<file path="config.mk">
export PLATFORM = ihp-sg13g2
export DESIGN_NAME = d_cache_control_nway
export DESIGN_NICKNAME = d
export VERILOG_FILES = /design/src/rtl/d_cache_control_nway.sv
export SDC_FILE = /design/constraint.sdc
export NUM_CORES = 1
export LEC_CHECK = 0
export BUFFER_PORTS_ARGS = -buffer_cell sg13g2_buf_2
export CAP_MARGIN = 15
export CORE_AREA = 18 18 81 84
export DETAILED_ROUTE_END_ITERATION = 12
export DIE_AREA = 0 0 99 102
export GPL_TIMING_DRIVEN = 0
export PLACE_DENSITY = 0.65
export SYNTH_ARGS = -nofsm -noshare
export SYNTH_HDL_FRONTEND = slang
export SYNTH_SLANG_ARGS = --single-unit
</file>
<file path="constraint.sdc">
create_clock -name clk -period 0.93 [get_ports clk]
set_input_delay 0.1395 -clock clk [delete_from_list [all_inputs] [get_ports clk]]
set_output_delay 0.1395 -clock clk [all_outputs]
set_load 0.02 [all_outputs]
</file>
<file path="src/rtl/d_cache_control_nway.sv">
// d_cache_control_nway
//   Control FSM for an N-way set-associative, write-back, write-allocate
//   data cache. It sits between the CPU memory port and physical memory
//   and drives per-way load enables into the cache datapath.
//
// Ports
//   clk, rst_n       clock (rising edge), asynchronous active-low reset
//   hit_vec          per-way tag match AND valid for the current index
//   valid_vec        valid bits of the current set
//   dirty_vec        dirty bits of the current set
//   plru_way         pseudo-LRU victim proposed by the LRU array
//   victim_tag       tag array output for way victim_way
//   mem_address      CPU address
//   mem_read         CPU read request
//   mem_write        CPU write request
//   pmem_resp        physical memory transaction done
//   victim_way       selected way (combinational in S_IDLE, registered otherwise)
//   ld_way           one-hot data/tag array load
//   ld_valid         one-hot valid-bit load (valid_in is tied to 1)
//   ld_dirty         one-hot dirty-bit load
//   dirty_in         value written to the dirty bit
//   ld_lru           update PLRU with the accessed way
//   wr_sel           1 = merge CPU write data, 0 = line from pmem
//   mem_resp         CPU request complete
//   pmem_read        line read request
//   pmem_write       line writeback request
//   pmem_address     line-aligned physical address
module d_cache_control_nway #(
    parameter int WAYS     = 4,
    parameter int TAG_W    = 9,
    parameter int INDEX_W  = 3,
    parameter int OFFSET_W = 4,
    parameter int ADDR_W   = 16,
    localparam int WAY_W   = $clog2(WAYS)
) (
    input  logic              clk,
    input  logic              rst_n,
    input  logic [WAYS-1:0]   hit_vec,
    input  logic [WAYS-1:0]   valid_vec,
    input  logic [WAYS-1:0]   dirty_vec,
    input  logic [WAY_W-1:0]  plru_way,
    input  logic [TAG_W-1:0]  victim_tag,
    input  logic [ADDR_W-1:0] mem_address,
    input  logic              mem_read,
    input  logic              mem_write,
    input  logic              pmem_resp,
    output logic [WAY_W-1:0]  victim_way,
    output logic [WAYS-1:0]   ld_way,
    output logic [WAYS-1:0]   ld_valid,
    output logic [WAYS-1:0]   ld_dirty,
    output logic              dirty_in,
    output logic              ld_lru,
    output logic              wr_sel,
    output logic              mem_resp,
    output logic              pmem_read,
    output logic              pmem_write,
    output logic [ADDR_W-1:0] pmem_address
);

    typedef enum logic [1:0] {
        S_IDLE,
        S_WRITEBACK,
        S_FILL
    } state_t;

    state_t           state, state_next;
    logic [WAY_W-1:0] victim_q;
    logic             capture_victim;

    logic             request;
    logic             hit;
    logic             hit_found;
    logic [WAY_W-1:0] hit_way;
    logic             inv_found;
    logic [WAY_W-1:0] inv_way;
    logic [WAY_W-1:0] miss_victim;
    logic             victim_dirty;
    logic [ADDR_W-1:0] line_address;
    logic [ADDR_W-1:0] wb_address;

    // Byte offset is never needed: every pmem access is line aligned.
    logic unused_offset;
    assign unused_offset = ^mem_address[OFFSET_W-1:0];

    assign request = mem_read | mem_write;
    assign hit     = |hit_vec;

    // Lowest-index priority scans for the hit way and the first invalid way.
    always_comb begin
        hit_way   = '0;
        hit_found = 1'b0;
        inv_way   = '0;
        inv_found = 1'b0;
        for (int unsigned i = 0; i < WAYS; i++) begin
            if (hit_vec[i] && !hit_found) begin
                hit_way   = WAY_W'(i);
                hit_found = 1'b1;
            end
            if (!valid_vec[i] && !inv_found) begin
                inv_way   = WAY_W'(i);
                inv_found = 1'b1;
            end
        end
    end

    // Fill an empty way before evicting anything; otherwise trust PLRU.
    assign miss_victim  = inv_found ? inv_way : plru_way;
    assign victim_dirty = valid_vec[miss_victim] & dirty_vec[miss_victim];

    assign line_address = {mem_address[ADDR_W-1:OFFSET_W], {OFFSET_W{1'b0}}};
    assign wb_address   = {victim_tag,
                           mem_address[OFFSET_W+INDEX_W-1:OFFSET_W],
                           {OFFSET_W{1'b0}}};

    always_ff @(posedge clk or negedge rst_n) begin
        if (!rst_n) begin
            state    <= S_IDLE;
            victim_q <= '0;
        end else begin
            state <= state_next;
            if (capture_victim) begin
                victim_q <= miss_victim;
            end
        end
    end

    always_comb begin
        state_next     = state;
        capture_victim = 1'b0;
        victim_way     = victim_q;
        ld_way         = '0;
        ld_valid       = '0;
        ld_dirty       = '0;
        dirty_in       = 1'b0;
        ld_lru         = 1'b0;
        wr_sel         = 1'b0;
        mem_resp       = 1'b0;
        pmem_read      = 1'b0;
        pmem_write     = 1'b0;
        pmem_address   = line_address;

        case (state)
            S_IDLE: begin
                victim_way = hit ? hit_way : miss_victim;
                if (request) begin
                    if (hit) begin
                        mem_resp = 1'b1;
                        ld_lru   = 1'b1;
                        // A simultaneous read+write is handled as a write.
                        if (mem_write) begin
                            wr_sel   = 1'b1;
                            ld_way   = WAYS'(1) << hit_way;
                            ld_dirty = WAYS'(1) << hit_way;
                            dirty_in = 1'b1;
                        end
                    end else begin
                        capture_victim = 1'b1;
                        state_next     = victim_dirty ? S_WRITEBACK : S_FILL;
                    end
                end
            end

            S_WRITEBACK: begin
                pmem_write   = 1'b1;
                pmem_address = wb_address;
                if (pmem_resp) begin
                    state_next = S_FILL;
                end
            end

            S_FILL: begin
                pmem_read = 1'b1;
                if (pmem_resp) begin
                    ld_way     = WAYS'(1) << victim_q;
                    ld_valid   = WAYS'(1) << victim_q;
                    ld_dirty   = WAYS'(1) << victim_q;
                    state_next = S_IDLE;
                end
            end

            default: begin
                state_next = S_IDLE;
            end
        endcase
    end

endmodule
</file>
* After elaboration in Yosys (flattened, before gate mapping)
Cells that the tools add are included.
** Cells by class
- Mux-type cells :: 45
- Equal/unequal tests :: 6
- Reduce and logical (&&, ||, !) cells :: 17
- $lt $le $gt $ge :: 1
- Shift operators :: 2
- Bitwise logic cells :: 2
** Operators by type and width (number)
- $mux 2 :: 12
- $mux 1 :: 23
- $mux 4 :: 5
- $mux 16 :: 1
- $logic_not 1->1 :: 8
- $ne 2x2->1 const B :: 4
- $pmux 4 s2 :: 1
- $shl 1x2->4 const A :: 2
- $logic_and 1x1->1 :: 6
- $pmux 2 s3 :: 1
- $bmux 1 s2 :: 2
- $reduce_and 4->1 :: 1
- $reduce_or 4->1 :: 1
- $lt 2x3->1 const B :: 1
- $eq 2x1->1 const B :: 1
- $eq 2x2->1 const B :: 1
- $logic_not 2->1 :: 1
- $and 1x1->1 :: 1
- $or 1x1->1 :: 1
** Word-level totals
- Output and inout bits :: 36
- Input bits :: 44
- Flip-flop bits (word level) :: 4

* Longest topological paths before layout
Gate-level depths: netlist of the first run.
- Word-level depth :: 17
- Gate-level depth with buffers :: 6
- Depth with buffers taken out :: 5

* Worst setup path after synthesis of the first run
No wires, ideal clock.
- Kind :: register -> output
- From :: register state[1]
- To :: output port ld_way[2]
- Required time :: 0.791 ns
- Cell stages (with the launch flop) :: 6
- Path slack :: -0.385 ns
- Path buffers :: 1
- Arrival time :: 1.175 ns
- Cells stage by stage :: dfrbpq_1 > nor2b_1 > nand2_1 > nor3_1 > a21o_1 > buf_1
** On the way
- Word-level cells in the longest chain between the ends :: 2
- Elaborated cells on any way between the ends :: 3
- Classes of those cells :: eq/ne: 1; mux: 1; reduce/logical: 1
** RTL lines
- from (decl) :: line 66 : state_t state, state_next;
- from (signal assigned) :: line 120 : state <= state_next;
- $eq 2x2->1 / $logic_not 2->1 (equally long branches)
- $pmux 4 s2 (*)
- to (decl) :: line 48 : output logic [WAYS-1:0] ld_way,
Every way passes the cells marked *; elsewhere a longest branch is shown, timed or not.

* Worst setup path in the final report of the first run
- From :: register state[1]
- To :: output port ld_way[1]
** On the way
- Word-level cells in the longest chain between the ends :: 2
- Elaborated cells on any way between the ends :: 3
- Classes of those cells :: eq/ne: 1; mux: 1; reduce/logical: 1
** RTL lines
- $eq 2x2->1 / $logic_not 2->1 (equally long branches) :: line 142 : case (state)
- $pmux 4 s2 (*) :: line 142
Marked as above.

==> results.md, run 1 <==
- Status: complete, but fails checks
- Failing checks: negative setup slack
- Clk_skew: 0.0112 ns
- Slew Limit Headroom: 92.1%
- FP Rows: 17
- Number of buffers inserted by port buffering: 68
- Die H: a little over 100 um
- Pre-CTS setup slack: -0.164 ns
- Worst EP required: 0.79 ns
- Core area: 0.00401 mm^2
- CTS H-tree lvls: 1
- Distinct cell type count after synthesis: 26
- #FFs+latches synth: 4
- Synth top area cells: mux2_1, dfrbpq_1, buf_1
- Setup WS post-layout: -0.189 ns
- Synth top area share: 19.5%
- CTS tree: built
- Final min period: between 1 and 1.5 ns
- Layout cell share with drive strength beyond 1: 61.5%
- Primary FF master, synth: dfrbpq_1
- Power per Cell Area: 624 mW/mm^2
- Largest net degree at the start of global routing: 9
- Synth cell count leaders: buf_1, mux2_1, nor3_1, inv_1, nand2b_1
- Nets: 219
- Fmax achieved: about 900 MHz
- DRT antenna net count: 0
- Initial antenna violation count: 0
- Area growth syn-to-layout: 119%
- Max-cap violation count: 0
- Post-synthesis compound-gate area fraction: 7.08%
- Critical path class: flip-flop to output pin
- DP HPWL: 3460 um
- Final hold violation count: 0
- Area leader, netlist: mux2_1
- Final WL: 4410 um
- Total CTS buffers: 3
- Syn_area_per_cell: about 13 um^2
- Vias in the first global route: 814
- Fin. max-slew vios: 0
- Fin crit share: 120%
- Gp weighted congestion: 0.540
- Tapcell Cnt: 0
- Clk sinks: 4
- Filler Cell Count: 242
- XOR/XNOR Fraction of Synth Area: 0%
- Register area share after synthesis: 19.1%
- Clock root cell: buf_2
- Vias per inst: between 4 and 5
- Largest family of logic cells by synthesized area: simple AND/OR/NAND/NOR gates
- CP Max Fanout: 4
- Pleak: approximately 130 nW
- GRT Total Usage: 5.43%
- Warnings, synthesis: 1
- Hold_buf cts: 0
- Cell count after synthesis: 80
- Ant diodes: 0
- RSZ-0062 raised after global routing: yes
- WHS: 0.190 ns
- CP endpoint kind: output pin
- HP Class: primary input to async pin
- Die area: 0.0101 mm^2
- Routed wire per std cell: 25.4 um
- Io pins: 80
- CP Data Arrival Time: 0.98 ns
- Mapped Area: 0.00103 mm^2
- Initial core utilization: 25.6%
- Total grt overflow: 0
- Clk buf depth: 2
- Die W: 99 um
- Worst slew pin tran: 0.199 ns
- Residual DRC: 0
- Setup Viol. Count Final: 28
- Post-layout util: a little under three fifths
- Via count: 828
- 1st-pass router iterations: 4
- Worst vdd ir: slightly below 0.006 V
- Crit start category: flip-flop
- Post-synthesis simple-gate area fraction: 35.4%
- Count leader, synth: buf_1
- First-pass GRT wire length: 5880 um
- Clock slew at reported path FFs: 0.04 ns
- Mux share of post-synthesis cell area: 25.1%
- 1st-iter DRT viols: 58
- Worst-Skew Late Latency: 0.14 ns
- Max-fanout violation count: 0
[path summary, 6_finish.rpt]
kind	startpoint	to	cells after the start	slack, ns
worst max-delay path	state[1]$_DFFE_PN0P_	ld_way[1]	6	-0.19
worst min-delay path	rst_n	victim_q[1]$_DFFE_PN0P_	1	0.19
worst max register to register	state[0]$_DFFE_PN0P_	victim_q[0]$_DFFE_PN0P_	7	-0.05
worst min register to register	victim_q[1]$_DFFE_PN0P_	victim_q[1]$_DFFE_PN0P_	1	0.38
max in group asynchronous	rst_n	state[0]$_DFFE_PN0P_	1	0.71
min in group clk	pmem_resp	state[0]$_DFFE_PN0P_	4	0.26
[critical path, stage by stage, from the launching register on]
cell and delay, ns:
dfrbpq_2 0.20, nor2b_2 0.11, and3_1 0.14, and2_2 0.12
or2_1 0.10, buf_2 0.10, buf_8 0.07
[registers in the layout, summed over array words and instances, names as in the netlist]
| name | cells |
|---|---|
| state | 2 |
| victim_q | 2 |
[where the power goes]
group          switching [mW]  internal (mW)
Combinational           0.392          0.540
Sequential             0.0411          0.303
Clock                  0.0502         0.0751
Total                   0.483          0.918
[layout by cell type (no fill, tap or decap), drive strengths merged, types with 2 or more instances in the layout]
cell type	instances
nor2	3
a21oi	2
tielo	4
nor2b	3
nand3	2
dfrbpq	4
nand2	2
and2	3
mux2	12
o21ai	3
inv	5
or2	4
and3	3
nand3b	2
buf	105
nand2b	5
nor3	6
[logic make-up (layout without fill, tap and decap cells)]
group | count (synthesis) | count (layout)
mux | 13 | 13
simple gates | 36 | 36
buf+inv | 19 | 110
other cells | 1 | 4
flops | 4 | 4
compound gates | 7 | 7
[per-layer routing]
| layer | up-vias | wire length, um | share of wire [%] | track usage (%) |
|---|---|---|---|---|
| Metal5 | - | 0 | 0 | 0 |
| Metal4 | 0 | 1 | 0.023 | 0 |
| Metal3 | 2 | 2110 | 48 | 8.55 |
| Metal2 | 371 | 2300 | 52 | 13.7 |
| Metal1 | 455 | - | - | - |
[what timing repair did]
action | CTS | global route
pin swaps | 11 | 11
setup buffers | 10 | 10
gates resized for setup | 24 | 18
setup endpoints to repair | 27 | 28
[final cells by class]
| class | instances | area [um^2] | area share (%) |
|---|---|---|---|
| inverters | 5 | 29.0 | 1.29 |
| clock buffers | 4 | 34.5 | 1.53 |
| multi-input cells | 56 | 746 | 33.2 |
| flip-flops and latches | 4 | 200 | 8.89 |
| plain buffers | 13 | 120 | 5.33 |
| repair buffers | 88 | 1090 | 48.5 |
| tie cells | 4 | 29.0 | 1.29 |
[per-stage QoR]
step	setup TNS [ns]	total power, mW	cell area (um^2)	instances
after floorplan	-0.498	0.706	1100	83
after global placement	-0.743	0.941	1710	151
after detailed placement	-1.59	0.950	1720	152
after CTS	-1.48	1.23	2030	165
after global routing	-4.00	1.47	2250	174
final	-2.26	1.40	2250	174
Note: power is estimated with default switching activity, not from simulation.
==> inputs of run 2 (changes only) <==
--- a/config.mk
+++ b/config.mk
@@ -13,2 +13,3 @@
 export GPL_TIMING_DRIVEN = 0
+export MAX_ROUTING_LAYER = Metal4
 export PLACE_DENSITY = 0.65
==> constraint.sdc (replaced) <==
create_clock -name clk -period 0.93 [get_ports clk]
set_input_delay 0.186 -clock clk [delete_from_list [all_inputs] [get_ports clk]]
set_output_delay 0.186 -clock clk [all_outputs]
set_load 0.02 [all_outputs]
==> run 2 against run 1 <==
Net effect:
- clock power barely moved
- hold slack better by 0.048 ns
- non-clock buffer count down 6
- the flow still finishes with violations (negative setup slack)
- largest cell class unchanged
- cell area is 5.3% lower
==> results.md, run 2 (synthesis results as in run 1) <==
- Top Registers: state (2), victim_q (2)
- Hold_buf cts: 0 (unchanged)
- RSZ-0062 raised after global routing: yes
- Residual DRC: 0 (unchanged)
- DP Area: 0.00173 mm^2 (+0.42%)
- Fmax achieved: 882 MHz (-1.3%)
- 1st-pass router iterations: 4 (unchanged)
- WP buf/inv: 2 (unchanged)
- Design Area, Final: 0.00213 mm^2 (-5.3%)
- Setup_tns: -3.04 ns (-0.786 ns)
- CP Depth: 6 (unchanged)
- Ant diodes: 0 (unchanged)
- Routed length on Metal4: 36 um (+3500%)
- Status: complete, but fails checks
- Final min period: 1.13 ns (+0.0143 ns)
- Initial core utilization: 25.6% (unchanged)
- Number of buffers inserted by port buffering: 68 (unchanged)
- HP Class: primary input to async pin
- Setup WS post-layout: -0.203 ns (-0.0143 ns)
- Multi-input combinational cell area: 753 um^2 (+0.97%)
- Max-cap violation count: 0 (unchanged)
- Slew Limit Headroom: 91.6% (-0.46 points)
- Routed wire per std cell: 25.3 um (-0.11%)
- Core area: 0.00401 mm^2 (unchanged)
- Nets: 213 (-2.7%)
- Total grt overflow: 0 (unchanged)
- Clk_skew: 0.00599 ns (-0.00519 ns)
- Clock root cell: buf_2
- Most common cell after layout, fill and taps aside: buf_2
- First-pass GRT wire length: 6170 um (+4.9%)
- Top delay family on crit path: simple AND/OR/NAND/NOR gates
- Largest net degree at the start of global routing: 9 (unchanged)
- Pleak: 138 nW (+4.1%)
- Worst Reg2Reg Path Length in Cells: 4 (-3)
- Final WL: 4260 um (-3.6%)
- Metal3 WL: 1960 um (-7.2%)
- DP HPWL: 3610 um (+4.2%)
- Area growth syn-to-layout: 107%
- Worst r2r src: state[1]$_DFFE_PN0P_
- CP Data Arrival Time: 0.95 ns (-0.03 ns)
- Setup Viol. Count Final: 27 (-3.6%)
- CP Max Fanout: 4 (unchanged)
- DRT antenna net count: 0 (unchanged)
- Worst r2r dst: victim_q[0]$_DFFE_PN0P_
- Worst slew pin tran: 0.211 ns (+0.0114 ns)
- Clk buf depth: 2 (unchanged)
- Wl on Metal2: 2260 um (-1.7%)
- CTS H-tree lvls: 1 (unchanged)
- Layout cell share with drive strength beyond 1: 60.7% (-0.78 points)
- Fin crit share: 122% (+1.5 points)
- Die H: 102 um (unchanged)
- Initial antenna violation count: 0 (unchanged)
- Worst EP required: 0.74 ns (-0.05 ns)
- Tapcell Cnt: 0 (unchanged)
- Clock slew at reported path FFs: 0.03 ns (about the same)
- Most frequent cells in the layout: buf_2, buf_8, buf_1, mux2_1
- Max stage delay on crit path: 0.20 ns (about the same)
- Die area: 0.0101 mm^2 (unchanged)
- Highest metal used: Metal4
- Vias in the first global route: 834 (+2.5%)
- Gp weighted congestion: 0.712 (+32%)
- Io pins: 80 (unchanged)
- Failing checks: negative setup slack
- Total CTS buffers: 3 (unchanged)
- Crit start category: flip-flop
- CP Cell Sequence: nor2b_2, and3_1, and2_2, or2_1, buf_2, buf_8
- Critical path class: flip-flop to output pin
- Vias per inst: 4.64 (-2.4%)
- CP endpoint kind: output pin
- WHS: 0.238 ns (+0.0483 ns)
- Fin. max-slew vios: 0 (unchanged)
- 1st-iter DRT viols: 47 (-19%)
- Power per Cell Area: 606 mW/mm^2 (-2.8%)
- CTS tree: built
- Filler Cell Count: 243 (+0.41%)
- GRT Total Usage: 7.80% (+2.4 points)
- Clk sinks: 4 (unchanged)
- R2R Setup Slk: 0.13 ns (+0.18 ns)
- Final hold violation count: 0 (unchanged)
- Via count: 780 (-5.8%)
- Pre-CTS setup slack: -0.221 ns (-0.0566 ns)
- Worst vdd ir: 0.00394 V (-33%)
- FP Rows: 17 (unchanged)
- Max-fanout violation count: 0 (unchanged)
- Register area: 200 um^2 (unchanged)
- Worst-Skew Late Latency: 0.14 ns (about the same)
- Die W: 99 um (unchanged)
- Crit-path slowest cell: dfrbpq_2
run 2: changes by cell type in the layout (fill, tap and decap cells not counted), sizes merged:
cell | previous run | this run
buf | 105 | 99
run 2: what timing repair did:
item | in CTS | in global routing
pin swaps | 9 | 9
setup buffers | 14 | 2
gates resized for setup | 23 | 8
setup endpoints to repair | 28 | 32
run 2: worst max path at each step:
stage | start | end | slack (ns)
2_1_floorplan | state[1]$_DFFE_PN0P_ | ld_way[2] | -0.19
3_3_place_gp | state[0]$_DFFE_PN0P_ | ld_way[3] | -0.21
3_5_place_dp | state[0]$_DFFE_PN0P_ | ld_way[2] | -0.22
4_1_cts | state[1]$_DFFE_PN0P_ | ld_way[1] | -0.20
5_1_grt | state[0]$_DFFE_PN0P_ | ld_dirty[2] | -0.27
6_report | state[1]$_DFFE_PN0P_ | ld_way[1] | -0.20
run 2: per-layer routing:
metal	vias to the layer above	track usage (%)
Metal5	-	-
Metal4	0	0
Metal3	14	8.55
Metal2	325	14.7
Metal1	441	-
run 2: report_power, final:
part	total (mW)	internal, mW	switching (mW)
clock network	0.122	0.0750	0.0465
registers	0.342	0.303	0.0380
logic	0.827	0.462	0.364
run 2: stage by stage:
step | utilization (%) | instances | total power, mW
global route | 53.0 | 168 | 1.37
finish | 53.0 | 168 | 1.29
global placement | 42.9 | 151 | 0.947
floorplan | - | 83 | 0.712
CTS | 50.5 | 167 | 1.23
detailed placement | 43.1 | 152 | 0.960
run 2: cell type report:
class / instances / share of cell area, %
Inverter: 5 / 1.37
Tie cell: 4 / 1.37
Timing Repair Buffer: 82 / 45.3
Sequential cell: 4 / 9.39
Buffer: 13 / 5.55
Multi-Input combinational cell: 56 / 35.4
Clock buffer: 4 / 1.62
